**src/rtl/lcd_pkg.sv**
```systemverilog
// Shared types and constants for the HD44780 character LCD write controller.
package lcd_pkg;

    typedef enum logic [2:0] {
        ST_PWRUP     = 3'd0,
        ST_INIT_LOAD = 3'd1,
        ST_IDLE      = 3'd2,
        ST_SETUP     = 3'd3,
        ST_EN_HIGH   = 3'd4,
        ST_HOLD      = 3'd5,
        ST_WAIT      = 3'd6
    } lcd_state_e;

    // Power-up init sequence, sent in this order.
    localparam logic [7:0] LCD_FUNC_SET = 8'h38;
    localparam logic [7:0] LCD_DISP_ON  = 8'h0C;
    localparam logic [7:0] LCD_CLEAR    = 8'h01;
    localparam logic [7:0] LCD_ENTRY    = 8'h06;
    localparam logic [7:0] LCD_HOME     = 8'h02;
    localparam int         INIT_LEN     = 4;

    // Clear and return-home (0x02 and its don't-care twin 0x03) are the slow
    // instructions; they only apply to the instruction register (rs=0).
    function automatic logic needs_long_wait(input logic rs, input logic [7:0] data);
        return (rs == 1'b0) &&
               ((data == LCD_CLEAR) || (data == LCD_HOME) || (data == 8'h03));
    endfunction

endpackage

```
**src/rtl/lcd_delay_cnt.sv**
```systemverilog
// Loadable down-counter used to time every phase of the LCD bus cycle.
// Stops at zero; never wraps.
module lcd_delay_cnt
    import lcd_pkg::*;
#(
    parameter int               CNT_W   = 20,
    parameter logic [CNT_W-1:0] RST_VAL = '0
) (
    input  logic             clk_i,
    input  logic             rst_ni,
    input  logic             load,
    input  logic [CNT_W-1:0] load_val,
    output logic             cnt_zero
);

    logic [CNT_W-1:0] cnt_r;

    // Load on phase entry, otherwise count down and hold at zero.
    always_ff @(posedge clk_i or negedge rst_ni) begin
        if (!rst_ni) begin
            cnt_r <= RST_VAL;
        end else if (load) begin
            cnt_r <= load_val;
        end else if (cnt_r != {CNT_W{1'b0}}) begin
            cnt_r <= cnt_r - CNT_W'(1);
        end else begin
            cnt_r <= cnt_r;
        end
    end

    assign cnt_zero = (cnt_r == {CNT_W{1'b0}});

endmodule

```
**src/rtl/lcd_ctrl.sv**
```systemverilog
// HD44780 write-only controller: power-up init, then one timed bus cycle
// (setup / enable / hold / execution wait) per accepted byte.
module lcd_ctrl
    import lcd_pkg::*;
#(
    parameter int T_PWRUP = 750000,
    parameter int T_SETUP = 4,
    parameter int T_EN    = 25,
    parameter int T_HOLD  = 2,
    parameter int T_CMD   = 2500,
    parameter int T_CLR   = 100000,
    parameter int CNT_W   = 20
) (
    input  logic       clk_i,
    input  logic       rst_ni,
    input  logic       wr_valid,
    output logic       wr_ready,
    input  logic       wr_rs,
    input  logic [7:0] wr_data,
    output logic       init_done,
    output logic       lcd_on,
    output logic       lcd_en,
    output logic       lcd_rs,
    output logic       lcd_rw,
    output logic [7:0] lcd_data
);

    localparam logic [CNT_W-1:0] PWRUP_LD = CNT_W'(T_PWRUP - 1);
    localparam logic [CNT_W-1:0] SETUP_LD = CNT_W'(T_SETUP - 1);
    localparam logic [CNT_W-1:0] EN_LD    = CNT_W'(T_EN - 1);
    localparam logic [CNT_W-1:0] HOLD_LD  = CNT_W'(T_HOLD - 1);
    localparam logic [CNT_W-1:0] CMD_LD   = CNT_W'(T_CMD - 1);
    localparam logic [CNT_W-1:0] CLR_LD   = CNT_W'(T_CLR - 1);
    localparam logic [1:0]       INIT_LAST = 2'(INIT_LEN - 1);

    lcd_state_e       state_r;
    logic             wr_ready_r;
    logic             init_done_r;
    logic             lcd_on_r;
    logic             lcd_en_r;
    logic             lcd_rs_r;
    logic [7:0]       lcd_data_r;
    logic [1:0]       init_idx_r;

    logic             accept_s;
    logic             cnt_load_s;
    logic [CNT_W-1:0] cnt_val_s;
    logic             cnt_zero_s;
    logic [7:0]       rom_data_s;

    assign accept_s = wr_valid && wr_ready_r;

    lcd_delay_cnt #(
        .CNT_W   (CNT_W),
        .RST_VAL (PWRUP_LD)
    ) u_delay (
        .clk_i    (clk_i),
        .rst_ni   (rst_ni),
        .load     (cnt_load_s),
        .load_val (cnt_val_s),
        .cnt_zero (cnt_zero_s)
    );

    // Init ROM: command sent for each step of the power-up sequence.
    always_comb begin
        rom_data_s = LCD_FUNC_SET;
        case (init_idx_r)
            2'd0:    rom_data_s = LCD_FUNC_SET;
            2'd1:    rom_data_s = LCD_DISP_ON;
            2'd2:    rom_data_s = LCD_CLEAR;
            2'd3:    rom_data_s = LCD_ENTRY;
            default: rom_data_s = LCD_FUNC_SET;
        endcase
    end

    // Counter reload: each timed phase starts at N-1 on the edge that enters it.
    always_comb begin
        cnt_load_s = 1'b0;
        cnt_val_s  = SETUP_LD;
        case (state_r)
            ST_INIT_LOAD: begin
                cnt_load_s = 1'b1;
                cnt_val_s  = SETUP_LD;
            end
            ST_IDLE: begin
                if (accept_s) begin
                    cnt_load_s = 1'b1;
                    cnt_val_s  = SETUP_LD;
                end else begin
                    cnt_load_s = 1'b0;
                end
            end
            ST_SETUP: begin
                if (cnt_zero_s) begin
                    cnt_load_s = 1'b1;
                    cnt_val_s  = EN_LD;
                end else begin
                    cnt_load_s = 1'b0;
                end
            end
            ST_EN_HIGH: begin
                if (cnt_zero_s) begin
                    cnt_load_s = 1'b1;
                    cnt_val_s  = HOLD_LD;
                end else begin
                    cnt_load_s = 1'b0;
                end
            end
            ST_HOLD: begin
                if (cnt_zero_s) begin
                    cnt_load_s = 1'b1;
                    cnt_val_s  = needs_long_wait(lcd_rs_r, lcd_data_r) ? CLR_LD : CMD_LD;
                end else begin
                    cnt_load_s = 1'b0;
                end
            end
            default: begin
                cnt_load_s = 1'b0;
                cnt_val_s  = SETUP_LD;
            end
        endcase
    end

    // Sequencer: walks init ROM, then services one handshake write per bus cycle.
    always_ff @(posedge clk_i or negedge rst_ni) begin
        if (!rst_ni) begin
            state_r     <= ST_PWRUP;
            wr_ready_r  <= 1'b0;
            init_done_r <= 1'b0;
            lcd_on_r    <= 1'b0;
            lcd_en_r    <= 1'b0;
            lcd_rs_r    <= 1'b0;
            lcd_data_r  <= 8'h00;
            init_idx_r  <= 2'd0;
        end else begin
            lcd_on_r <= 1'b1;
            case (state_r)
                ST_PWRUP: begin
                    if (cnt_zero_s) begin
                        state_r <= ST_INIT_LOAD;
                    end
                end
                ST_INIT_LOAD: begin
                    lcd_rs_r   <= 1'b0;
                    lcd_data_r <= rom_data_s;
                    state_r    <= ST_SETUP;
                end
                ST_IDLE: begin
                    if (accept_s) begin
                        lcd_rs_r   <= wr_rs;
                        lcd_data_r <= wr_data;
                        wr_ready_r <= 1'b0;
                        state_r    <= ST_SETUP;
                    end else begin
                        wr_ready_r <= init_done_r;
                    end
                end
                ST_SETUP: begin
                    if (cnt_zero_s) begin
                        lcd_en_r <= 1'b1;
                        state_r  <= ST_EN_HIGH;
                    end
                end
                ST_EN_HIGH: begin
                    if (cnt_zero_s) begin
                        lcd_en_r <= 1'b0;
                        state_r  <= ST_HOLD;
                    end
                end
                ST_HOLD: begin
                    if (cnt_zero_s) begin
                        state_r <= ST_WAIT;
                    end
                end
                ST_WAIT: begin
                    if (cnt_zero_s) begin
                        if (!init_done_r) begin
                            if (init_idx_r == INIT_LAST) begin
                                init_done_r <= 1'b1;
                                state_r     <= ST_IDLE;
                            end else begin
                                init_idx_r <= init_idx_r + 2'd1;
                                state_r    <= ST_INIT_LOAD;
                            end
                        end else begin
                            state_r <= ST_IDLE;
                        end
                    end
                end
                default: begin
                    state_r <= ST_PWRUP;
                end
            endcase
        end
    end

    assign wr_ready  = wr_ready_r;
    assign init_done = init_done_r;
    assign lcd_on    = lcd_on_r;
    assign lcd_en    = lcd_en_r;
    assign lcd_rs    = lcd_rs_r;
    assign lcd_rw    = 1'b0;
    assign lcd_data  = lcd_data_r;

endmodule

```
**config.mk**
```make
export PLATFORM = asap7
export DESIGN_NAME = lcd_ctrl
export DESIGN_NICKNAME = d
export VERILOG_FILES = /design/src/rtl/lcd_pkg.sv /design/src/rtl/lcd_delay_cnt.sv /design/src/rtl/lcd_ctrl.sv
export SDC_FILE = /design/constraint.sdc
export NUM_CORES = 1
export LEC_CHECK = 0
export BUFFER_PORTS_ARGS = -buffer_cell BUFx3_ASAP7_75t_R
export CORE_ASPECT_RATIO = 0.8
export CORE_UTILIZATION = 40
export CORNER = TC
export DETAILED_ROUTE_END_ITERATION = 7
export PLACE_DENSITY_LB_ADDON = 0.08
export SYNTH_ARGS = -nofsm -noshare
export SYNTH_HDL_FRONTEND = slang
export SYNTH_HIERARCHICAL = 1
export SYNTH_MINIMUM_KEEP_SIZE = 0
export SYNTH_SLANG_ARGS = --single-unit
```
**constraint.sdc**
```tcl
# times in ps, capacitances in fF
create_clock -name clk_i -period 850 [get_ports clk_i]
set_input_delay 85 -clock clk_i [delete_from_list [all_inputs] [get_ports clk_i]]
set_output_delay 85 -clock clk_i [all_outputs]
set_load 1 [all_outputs]
```
Word-level counts from Yosys, hierarchy flattened
Cells that the tools add are included.
{"block": "op_classes", "add_sub_neg": 2, "eq_ne": 18, "muxes": 30, "n_bitwise": 3, "reduce_logical": 17}
{"cell": "$pmux W17 S3", "n": 1}
{"cell": "$mux W20", "n": 2}
{"cell": "$mux W17", "n": 2}
{"cell": "$pmux W8 S4", "n": 1}
{"cell": "$mux W3", "n": 7}
{"cell": "$pmux W3 S7", "n": 1}
{"cell": "$logic_not A20 Y1", "n": 1}
{"cell": "$reduce_bool A20 Y1", "n": 1}
{"cell": "$sub A20 B1 Y20 const B", "n": 1}
{"cell": "$eq A8 B2 Y1 const B", "n": 2}
{"cell": "$pmux W8 S2", "n": 1}
{"cell": "$ne A2 B2 Y1 const B", "n": 6}
{"cell": "$eq A3 B3 Y1 const B", "n": 3}
{"cell": "$eq A8 B1 Y1 const B", "n": 1}
{"cell": "$mux W1", "n": 8}
{"cell": "$mux W8", "n": 1}
{"cell": "$eq A3 B2 Y1 const B", "n": 2}
{"cell": "$reduce_and A6 Y1", "n": 1}
{"cell": "$reduce_bool A2 Y1", "n": 3}
{"cell": "$mux W5", "n": 1}
{"cell": "$eq A2 B2 Y1 const B", "n": 2}
{"cell": "$mux W2", "n": 2}
{"cell": "$pmux W1 S2", "n": 2}
{"cell": "$reduce_and A2 Y1", "n": 2}
{"cell": "12 further kinds", "n": 16}
{"block": "word_totals", "ff_bits": 38, "input_bits": 12, "output_inout_bits": 14, "word_cells": 79}

Longest topological paths before layout
Gate-level depths: netlist of the first run.
{"block": "depth", "word_depth": 8, "ltp_mapped": 11, "ltp_nobuf": 9}

Modules after synthesis
Netlist of the first run, hierarchy kept.
{"mod": "lcd_delay_cnt", "n_inst": 1, "cells_per_inst": 117, "area_each_um2": 19.114, "seq_area_each_um2": 7.582}
{"mod": "lcd_ctrl", "n_inst": 1, "cells_per_inst": 117, "area_each_um2": 15.426, "seq_area_each_um2": 6.823}

Worst setup path before layout of the first run
No wires, ideal clock.
{"block": "synth_path", "path_type": "register to register", "startpoint": "register u_delay.cnt_r[10]", "endpoint": "register u_delay.cnt_r[0]", "setup_time_ps": 8.5, "t_arrival_ps": 382.0, "required_time_ps": 841.5, "setup_slack_ps": 459.5, "stages_incl_launch_ff": 11, "n_path_buf": 2, "period_less_slack_ps": 390.5, "cell_sequence": "DFFASRHQNx1 > AND4x1 > AND3x1 > NAND2x1 > INVx1 > BUFx2 > AO21x1 > INVx1 > BUFx2 > OA211x2 > AO21x1"}
{"block": "synth_between", "elab_chain_len": 4, "word_cells_on_any_way": 9}
{"element": "start: declaration", "line": "lcd_delay_cnt.sv:16", "text": "logic [CNT_W-1:0] cnt_r;"}
{"element": "start signal: assignment", "line": "lcd_delay_cnt.sv:23", "text": "cnt_r <= load_val;"}
{"element": "start signal: assignment", "line": "lcd_delay_cnt.sv:25", "text": "cnt_r <= cnt_r - CNT_W'(1);"}
{"element": "start signal: assignment", "line": "lcd_delay_cnt.sv:27", "text": "cnt_r <= cnt_r;"}
{"element": "$logic_not A20 Y1 (*)", "line": "lcd_delay_cnt.sv:31", "text": "assign cnt_zero = (cnt_r == {CNT_W{1'b0}});"}
{"element": "named net cnt_zero_s", "line": "lcd_ctrl.sv:48", "text": "logic cnt_zero_s;"}
{"element": "$mux W1 (*)", "line": "lcd_ctrl.sv:94, lcd_ctrl.sv:102, lcd_ctrl.sv:110"}
{"element": "$pmux W1 S3 (*)", "line": "lcd_ctrl.sv:80", "text": "case (state_r)"}
{"element": "named net cnt_load_s", "line": "lcd_ctrl.sv:46", "text": "logic cnt_load_s;"}
{"element": "$mux W20 or $reduce_bool A2 Y1 (tied branches)"}
The timed path passes the listed nets; every way through them passes the cells marked *.
A chain may end at the register's enable or synchronous reset.

Worst setup path in the final report of the first run
{"block": "layout_path", "startpoint": "register u_delay.cnt_r[0]", "endpoint": "register u_delay.cnt_r[1]"}
Same word-level chain as after synthesis.

==> flow_summary.toml, run 1 <==
[status]
status = "completed"

[synth]
synth_seq_cells = 38
avgSynthCellArea_um2 = 0.1476
yosys.area.top_type = "DFFASRHQNx1"
synthFlopType = "DFFASRHQNx1"
ys_types = 43
ys_seq_area_share_pct = 41.71
ys_top_cells_by_area = "DFFASRHQNx1 (42%), AO21x1 (4.3%), XNOR2x2 (4.2%)"
yosysTopAreaCellShare_pct = 41.71
async_flop_share_pct = 100.0
synth_cells = 234
synth.top_cells.by_count = "DFFASRHQNx1 (38), INVx1 (23), AO21x1 (17), AND3x1 (16), AND2x2 (12)"
yosysMostFrequentCell = "DFFASRHQNx1"
syn_area_um2 = 34.54
synth_warnings = 33

[route]
drt-total-wl_um = 635
viasPerCell = 6.653
vias = 2375
postRouteAntennaNets = 0
drcViolationCount = 0
dr.pass1.iters = 4
drt_iter0_markers = 74
wl_per_cell_um = 1.779

[cells_and_area]
drive_gt1_share_pct = 33.00
antennaDiodeCount = 0
fin_nets = 308
final_cells = 357
fillers = 462
synthToLayoutAreaGrowth_pct = 15.03

[worst_setup_path]
r2r-start = "u_delay/cnt_r[0]$_DFFE_PN1P_"
r2r_cells = 8
r2r_end = "u_delay/cnt_r[1]$_DFFE_PN1P_"
cp_data_arrival_time_ps = 592
critPathKind = "register to register"
critPathLaunch = "u_delay/cnt_r[0]$_DFFE_PN1P_"
worstPathMaxFanout = 24
worstSetupEndpoint = "u_delay/cnt_r[1]$_DFFE_PN1P_"
cp_data_required_time_ps = 900
critPathCaptureType = "register"
reg2reg_slack_ps = 308
critPathLaunchType = "register"

[timing]
fin_crit_ps = 542.1
rsz0062_at_grt = "no"
fin_tns_setup_ps = 0
setup_violations = 0
finalHoldViolations = 0
fin_skew_ps = 5.603
tightest_slew_ps = 148.4
clock.fmax_mhz = 1845
slew_headroom_pct = 53.61
final-max-slew-violation-count = 0
fin_crit_sh_pct = 63.77

[clock_tree]
clock_path_buffers = 2
htree_levels = 2
ctsResizeCount = 0
clockRootBuffer = "BUFx2"
cts_made_buffers = 5
cts_sinks = 38
cts_tree = "done"
postCtsHoldBufs = 0
clk_pin_slew_ps = 37
cts_setup_buffers = 0
insertion_delay_ps = 54

[placement]
portBuffers = 24
hpwl_um = 468.4
dpl.cell_count = 349
gp_congestion = 0.5475

[global_route]
use_m2_pct = 17.14
grt_remaining_overflow = 0
grt_pass1_vias = 2102
grt_pass1_wl_mm = 1.024
grt_use_total_pct = 6.190
grt_max_degree = 39
grt_use_m4_pct = 2.189
grt-busiest-layer = "M2"
use_m3_pct = 9.651

[run]
cap_violations = 0

[die]
core_um2 = 83.54
die-area_um2 = 127.7
num_rows = 30
ios = 26
initial_utilization_pct = 41.34
die_height_um = 10.31
die_w_um = 12.39

[power]
powerDensity_nw_per_um2 = 1763
power_leakage_nw = 34.85
peakVddDrop_mv = 0.7469

[min_path]
hold_path.class = "input port to asynchronous set/reset pin"
==> power breakdown <==
| part | switching [mW] | internal [mW] | total [mW] | leakage (nW) |
|---|---|---|---|---|
| clock | 0.0179 | 0.0163 | 0.0342 | 1.03 |
| combinational | 0.00269 | 0.00106 | 0.00378 | 27.9 |
| sequential | 0.0000198 | 0.0320 | 0.0320 | 5.91 |
==> cells in the final DEF (no fill, tap or decap), drive strengths merged <==
cell / instances
AND4: 12
AND5: 2
AO31: 4
AO22: 6
TIELO: 8
AOI21: 7
OAI21: 5
BUF: 31
OR4: 1
OA21: 8
XNOR2: 10
INV: 28
DFFASRHQN: 38
AOI22: 1
AO21: 20
NAND3: 5
AOI211: 1
AND3: 18
TIEHI: 39
OA211: 10
AND2: 13
AO32: 5
OR2: 4
OR3: 9
OR5: 1
NOR2: 2
NAND2: 8
AOI221: 1
==> worst min path at each step <==
stage / startpoint / end / slack (ps) / cells past startpoint
6_report: rst_ni / state_r[1]$_DFFE_PN0P_ / 45 / 1
5_1_grt: rst_ni / state_r[2]$_DFFE_PN0P_ / 44 / 1
4_1_cts: rst_ni / state_r[2]$_DFFE_PN0P_ / 44 / 1
3_5_place_dp: lcd_data[1]$_DFFE_PN0P_ / lcd_data[1]$_DFFE_PN0P_ / 58 / 1
2_1_floorplan: lcd_data[1]$_DFFE_PN0P_ / lcd_data[1]$_DFFE_PN0P_ / 56 / 1
3_3_place_gp: lcd_data[1]$_DFFE_PN0P_ / lcd_data[1]$_DFFE_PN0P_ / 58 / 1
==> cell families (layout without fill, tap and decap cells) <==
logic type / Yosys count / in the layout / share of synthesized area, %
AND/OR/NAND/NOR: 75 / 75 / 22.16
AO/OA/AOI/OAI: 68 / 68 / 23.30
buffers and inverters: 40 / 59 / 7.767
XOR/XNOR: 10 / 10 / 4.686
other: 3 / 47 / 0.3799
flip-flops: 38 / 38 / 41.71
==> sequential cells by signal (all words and copies together), names as in the netlist <==
name,count
wr_ready,1
lcd_data,8
u_delay/cnt_r,20
init_idx_r,2
lcd_on,1
init_done,1
lcd_rs,1
lcd_en,1
state_r,3
==> routing by layer <==
metal / wire length [um] / part of all wire (%)
M7: 0 / 0
M6: 0 / 0
M5: 21 / 3.3
M4: 43 / 6.8
M3: 265 / 42
M2: 304 / 48
==> worst max-delay path, stage by stage, from the launching register on <==
cell and delay, ps:
DFFASRHQNx1 83, AND5x2 69, AND3x1 56, NAND2x1 28
INVx1 41, AO21x1 85, INVx1 77, OA211x2 67
AO21x1 23
==> per-stage QoR <==
step	utilization [%]	setup WS [ps]	instance area (um^2)	hold WS (ps)	total power, mW
final	47.56	307.9	39.73	45.19	0.07003
after global placement	46.54	323.8	38.88	58.30	0.03700
after detailed placement	46.54	316.8	38.88	58.44	0.03701
after CTS	47.56	309.3	39.73	44.18	0.07090
after global routing	47.56	285.8	39.73	44.30	0.07253
after floorplan	-	459.5	36.46	56.03	0.03459
==> area by class of cell <==
cell class              instances  area, um^2  area share (%)
flip-flops and latches         38       14.41           36.26
clock buffers                   7      0.7727           1.945
multi-input cells             153       17.32           43.60
clock inverters                 1     0.07290          0.1835
well taps                      60       1.750           4.404
repair buffers                 24       2.100           5.284
inverters                      27       1.254           3.156
tie cells                      47       2.056           5.174
Note: power is estimated with default switching activity, not from simulation.
==> run 2, diff against run 1 <==
==> constraint.sdc (replaced) <==
# times in ps, capacitances in fF
create_clock -name clk_i -period 510 [get_ports clk_i]
set_input_delay 51 -clock clk_i [delete_from_list [all_inputs] [get_ports clk_i]]
set_output_delay 51 -clock clk_i [all_outputs]
set_load 1 [all_outputs]
==> run 2 against run 1 <==
- critical path depth unchanged
- combinational power rose by 66%
- via count unchanged
- worst hold slack worse by 37 ps
- sequential share of layout area is 0.080 points lower
- sequential cell count unchanged
- non-clock buffer count increased by 1
- total power increased by 68%
- critical path type unchanged
==> flow_summary.toml, run 2 (synthesized netlist as in run 1, its figures left out) <==
[cells_and_area]
fin_util_pct = 47.66
synthToLayoutAreaGrowth_pct = 15.28
antennaDiodeCount = 0
fin_area_um2 = 39.82
fin_nets = 309
largest_register_ffs = 20
multiInputGateArea_um2 = 17.32
fillers = 458
regMostFlops = "u_delay/cnt_r"
drive_gt1_share_pct = 33.22
layout_common_cells = "TIEHIx1 (39), DFFASRHQNx1 (38), BUFx3 (25), INVx1 (23), AO21x1 (17)"
regArea_um2 = 14.41
mostFrequentLayoutCell = "TIEHIx1"

[placement]
portBuffers = 24
gp_congestion = 0.5201
hpwl_um = 457.8
placed_area_um2 = 38.97

[route]
drt_iter0_markers = 52
viasPerCell = 6.634
drcViolationCount = 0
drt-total-wl_um = 616
wl_per_cell_um = 1.721
postRouteAntennaNets = 0
vias = 2375
dr.pass1.iters = 3

[worst_setup_path]
critPathLaunch = "u_delay/cnt_r[0]$_DFFE_PN1P_"
worstPathMaxFanout = 14
r2r_cells = 8
critPathLaunchType = "register"
worstSetupEndpoint = "u_delay/cnt_r[18]$_DFFE_PN0P_"
reg2reg_slack_ps = 78
r2r-start = "u_delay/cnt_r[0]$_DFFE_PN1P_"
cp_data_required_time_ps = 548
critPathCaptureType = "register"
cp_data_arrival_time_ps = 471
critPathKind = "register to register"
r2r_end = "u_delay/cnt_r[18]$_DFFE_PN0P_"

[die]
ios = 26
core_um2 = 83.54
die_w_um = 12.39
die-area_um2 = 127.7
num_rows = 30
die_height_um = 10.31
initial_utilization_pct = 41.34

[global_route]
grt_pass1_vias = 2061
grt_remaining_overflow = 0
grt_use_total_pct = 6.139
grt_pass1_wl_mm = 1.009
grt_max_degree = 39

[power]
powerDensity_nw_per_um2 = 2947
peakVddDrop_mv = 1.364
power_leakage_nw = 35.05

[timing]
fin_tns_setup_ps = 0
final-max-slew-violation-count = 0
fin_crit_sh_pct = 84.80
slew_headroom_pct = 58.26
finalHoldViolations = 0
clock.fmax_mhz = 2312
fin_skew_ps = 4.840
setup_violations = 0
fin_crit_ps = 432.5
tightest_slew_ps = 133.6
rsz0062_at_grt = "no"

[status]
status = "completed"

[clock_tree]
cts_sinks = 38
cts_setup_buffers = 0
htree_levels = 2
postCtsHoldBufs = 0
insertion_delay_ps = 54
ctsResizeCount = 0
cts_made_buffers = 5
cts_tree = "done"
clock_path_buffers = 2
clk_pin_slew_ps = 36
clockRootBuffer = "BUFx2"

[run]
cap_violations = 0

[min_path]
hold_path.class = "input port to asynchronous set/reset pin"
[run 2: layout make-up]
class                      count  area share (%)
timing repair buffer          25           5.492
tap                           60           4.394
inverter                      27           3.149
sequential                    38           36.18
clock buffer                   7           1.941
tie                           47           5.163
multi-input combinational    153           43.50
clock inverter                 1          0.1831
[run 2: report_power, final]
| group | leakage [nW] | total [mW] | internal (mW) | switching, mW |
|---|---|---|---|---|
| Combinational | 28.1 | 0.00626 | 0.00177 | 0.00446 |
| Sequential | 5.91 | 0.0533 | 0.0533 | 0.0000311 |
| Clock | 1.03 | 0.0577 | 0.0272 | 0.0306 |
[run 2: worst min-delay path by stage]
| stage | to | slack (ps) | cells after the start |
|---|---|---|---|
| detailed placement | lcd_data[1]$_DFFE_PN0P_ | 59 | 1 |
| global placement | lcd_data[1]$_DFFE_PN0P_ | 58 | 1 |
| finish | u_delay/cnt_r[4]$_DFFE_PN0P_ | 8 | 1 |
| global route | u_delay/cnt_r[4]$_DFFE_PN0P_ | 10 | 1 |
| floorplan | u_delay/cnt_r[0]$_DFFE_PN1P_ | 24 | 0 |
| CTS | u_delay/cnt_r[4]$_DFFE_PN0P_ | 11 | 1 |
[run 2: layer usage]
layer  wire, um  vias up  track usage [%]  share of wire (%)
M1            -      903                -                  -
M2          279     1339            16.28                 45
M3          272      106            10.20                 44
M4           42       27            1.935                6.8
M5           22        0            2.013                3.6
M6            0        0                0                  0
M7            0        -                0                  0
[run 2: critical path, stage by stage, from the launching register on]
cell and delay (ps):
DFFASRHQNx1 84, AND5x2 54, AND3x1 42, NAND2x1 37, INVx1 39, AO21x1 35, INVx1 45, OA21x2 44
AO32x2 30
[run 2: metrics by stage]
stage | hold slack, ps | instances | power, mW | worst slack, ps
3_5_place_dp | 59.00 | 350 | 0.06167 | 82.89
3_3_place_gp | 58.20 | 350 | 0.06168 | 90.68
5_1_grt | 10.14 | 358 | 0.1215 | 59.23
2_1_floorplan | 24.33 | 278 | 0.05762 | 119.5
4_1_cts | 10.83 | 358 | 0.1182 | 79.15
6_report | 8.356 | 358 | 0.1173 | 77.53
==> run 3, diff against run 2 <==
--- a/config.mk
+++ b/config.mk
@@ -5,6 +5,7 @@
 export SDC_FILE = /design/constraint.sdc
 export NUM_CORES = 1
 export LEC_CHECK = 0
+export ABC_AREA = 1
 export BUFFER_PORTS_ARGS = -buffer_cell BUFx3_ASAP7_75t_R
 export CORE_ASPECT_RATIO = 0.8
 export CORE_UTILIZATION = 40
==> constraint.sdc (replaced) <==
# times in ps, capacitances in fF
create_clock -name clk_i -period 450 [get_ports clk_i]
set_input_delay 45 -clock clk_i [delete_from_list [all_inputs] [get_ports clk_i]]
set_output_delay 45 -clock clk_i [all_outputs]
set_load 1 [all_outputs]
==> run 3 against run 2 <==
- register-to-register slack got worse by 62 ps
- total power rose to 5.4 times the previous value
- sequential power increased to 3.2 times the previous value
- global-route usage grew 0.42 points
- clock-buffer cell count did not move
- non-clock buffer count grew 6
- core utilization about the same
- combinational power grew to 62 times the previous value
- first-iteration DRC count fell by 56%
- via count rose by 12%
- critical endpoint is now u_delay/cnt_r[6]$_DFFE_PN0P_
- largest power group is now combinational logic
==> flow_summary.toml, run 3 <==
[status]
status = "completed"

[synth]
synth_warnings = 33
avgSynthCellArea_um2 = 0.1322
yosys.area.top_type = "DFFASRHQNx1"
ys_top_cells_by_area = "DFFASRHQNx1 (37%), NAND2x1 (10%), OAI21x1 (9.5%)"
synth_compound_area_share_pct = 23.85
yosysMostFrequentCell = "NAND2x1"
async_flop_share_pct = 100.0
ys_types = 34
ys_seq_area_share_pct = 36.81
synth_seq_cells = 38
syn_area_um2 = 39.13
synthAdderAreaFrac_pct = 0
yosysTopAreaCellShare_pct = 36.81
synth_comb_area_leader = "simple AND/OR/NAND/NOR gates"
synth_cells = 296
yosys.area_share.simple_pct = 30.44
synthFlopType = "DFFASRHQNx1"
synth_xor_area_share_pct = 0.8197
synth.top_cells.by_count = "NAND2x1 (45), DFFASRHQNx1 (38), INVx1 (34), OAI21x1 (32), AOI21x1 (24)"

[clock_tree]
postCtsHoldBufs = 0
cts_made_buffers = 5
cts_sinks = 38
clockRootBuffer = "BUFx4"
ctsResizeCount = 0
insertion_delay_ps = 56
cts_tree = "done"
clock_path_buffers = 2
clk_pin_slew_ps = 24
htree_levels = 2
cts_setup_buffers = 0

[run]
cap_violations = 0

[worst_setup_path]
cpMostUsedCell = "NOR2x1"
crit_chain = "NAND2x2 -> NOR2x1 -> NAND3x2 -> NOR3x1 -> AND3x1 -> INVx1 -> OR3x1 -> NAND2x1 -> BUFx3 -> AO21x1 -> OAI22x1 -> NOR2x1"
worstPathMaxFanout = 27
slowest_delay_ps = 81
critPathKind = "register to register"
critPathLaunchType = "register"
cp_data_required_time_ps = 486
critPathCaptureType = "register"
cp_data_arrival_time_ps = 470
cpMaxStageDelayCell = "DFFASRHQNx1"

[die]
die-area_um2 = 141.6
die_height_um = 10.85
die_w_um = 13.06
initial_utilization_pct = 41.12
num_rows = 32
ios = 26
core_um2 = 95.18

[timing]
tightest_slew_ps = 133.6
rsz0062_at_grt = "no"
fin_tns_setup_ps = 0
final-max-slew-violation-count = 0
setup_violations = 0
fin_crit_sh_pct = 96.45
slew_headroom_pct = 58.27
fin_skew_ps = 3.596
clock.fmax_mhz = 2304
fin_crit_ps = 434.0
finalHoldViolations = 0

[cells_and_area]
drive_gt1_share_pct = 20.65
fin_nets = 379
largest_register_ffs = 20
layout_common_cells = "NAND2x1 (45), TIEHIx1 (39), DFFASRHQNx1 (38), INVx1 (34), OAI21x1 (32)"
mostFrequentLayoutCell = "NAND2x1"
final_cells = 432
antennaDiodeCount = 0
regMostFlops = "u_delay/cnt_r"
synthToLayoutAreaGrowth_pct = 15.87

[route]
dr.pass1.iters = 2
routed.top_layer = "M5"
viasPerCell = 6.164
drt_iter0_markers = 23
m2_length_um = 338
drt-total-wl_um = 718
vias = 2663
dr_wl_m3_um = 323
postRouteAntennaNets = 0
wl_per_cell_um = 1.662
drcViolationCount = 0
wl_m4_um = 40

[global_route]
grt_use_total_pct = 6.562
grt_remaining_overflow = 0
grt_pass1_wl_mm = 1.211
grt_pass1_vias = 2626
grt_max_degree = 39

[power]
peakVddDrop_mv = 4.913
powerDensity_nw_per_um2 = 14050
power_leakage_nw = 31.10

[placement]
portBuffers = 24
gp_congestion = 0.5140
hpwl_um = 546.2
dpl.cell_count = 424

[min_path]
hold_path.class = "input port to asynchronous set/reset pin"
run 3: changes by cell type after synthesis, moves of 6 or more:
| cell | previous run | this run |
|---|---|---|
| NOR2x1 | 2 | 23 |
| NAND2x1 | 8 | 45 |
| AOI21x1 | 7 | 24 |
| XNOR2x2 | 9 | 0 |
| INVx1 | 23 | 34 |
| OA211x2 | 10 | 1 |
| AND3x1 | 16 | 10 |
| OAI21x1 | 5 | 32 |
run 3: stage by stage:
step           setup slack [ps]  instance area (um^2)  utilization (%)  hold slack, ps  total power, mW
3_3_place_gp              26.76                 44.35            46.60           70.13           0.5656
3_5_place_dp              18.94                 44.35            46.60           69.75           0.5677
5_1_grt                   3.704                 45.34            47.64           5.142           0.6672
2_1_floorplan             11.32                 41.06                -           18.33           0.5162
6_report                  15.97                 45.34            47.64           5.352           0.6372
4_1_cts                   17.31                 45.34            47.64           6.124           0.6414
run 3: power by group:
part	leakage, nW	internal (mW)	total [mW]	switching (mW)
Clock	1.29	0.0396	0.0737	0.0342
Sequential	6.13	0.134	0.173	0.0397
Combinational	23.7	0.150	0.390	0.240
run 3: worst paths after layout:
kind,depth (start not counted),slack [ps],start,end
setup / recovery,12,16,u_delay/cnt_r[8]$_DFFE_PN1P_,u_delay/cnt_r[6]$_DFFE_PN0P_
setup reg to reg,12,16,u_delay/cnt_r[8]$_DFFE_PN1P_,u_delay/cnt_r[6]$_DFFE_PN0P_
max in group asynchronous,1,377,rst_ni,u_delay/cnt_r[1]$_DFFE_PN1P_
min in group clk_i,3,7,wr_data[1],lcd_data[1]$_DFFE_PN0P_
hold / removal,1,5,rst_ni,u_delay/cnt_r[10]$_DFFE_PN0P_
hold reg to reg,2,69,lcd_en$_DFFE_PN0P_,lcd_en$_DFFE_PN0P_
run 3: cell families after synthesis:
kind of cell	Yosys count
AOI/OAI and AO/OA	83
xor gates and xnor gates	2
buffers and inverters	49
DFF	38
other	3
and+or+nand+nor	121
run 3: layer usage:
layer	up-vias	track usage, %
M7	-	0
M2	1509	17.46
M5	0	1.489
M1	1054	-
M4	18	1.572
M6	0	0
M3	82	11.79
run 3: critical path: cells and delay by family, from the launching register on:
kind	cells	cell delay (ps)
AND/OR/NAND/NOR	8	207
flip-flops	1	81
buffers and inverters	2	71
AO/OA/AOI/OAI	2	46
run 3: layout make-up:
class	count	area (um^2)
inverter	38	1.750
tie	47	2.056
fill	545	49.83
sequential	38	14.41
tap	64	1.866
multi-input combinational	206	21.56
timing repair buffer	31	2.712
clock inverter	1	0.07290
clock buffer	7	0.9185
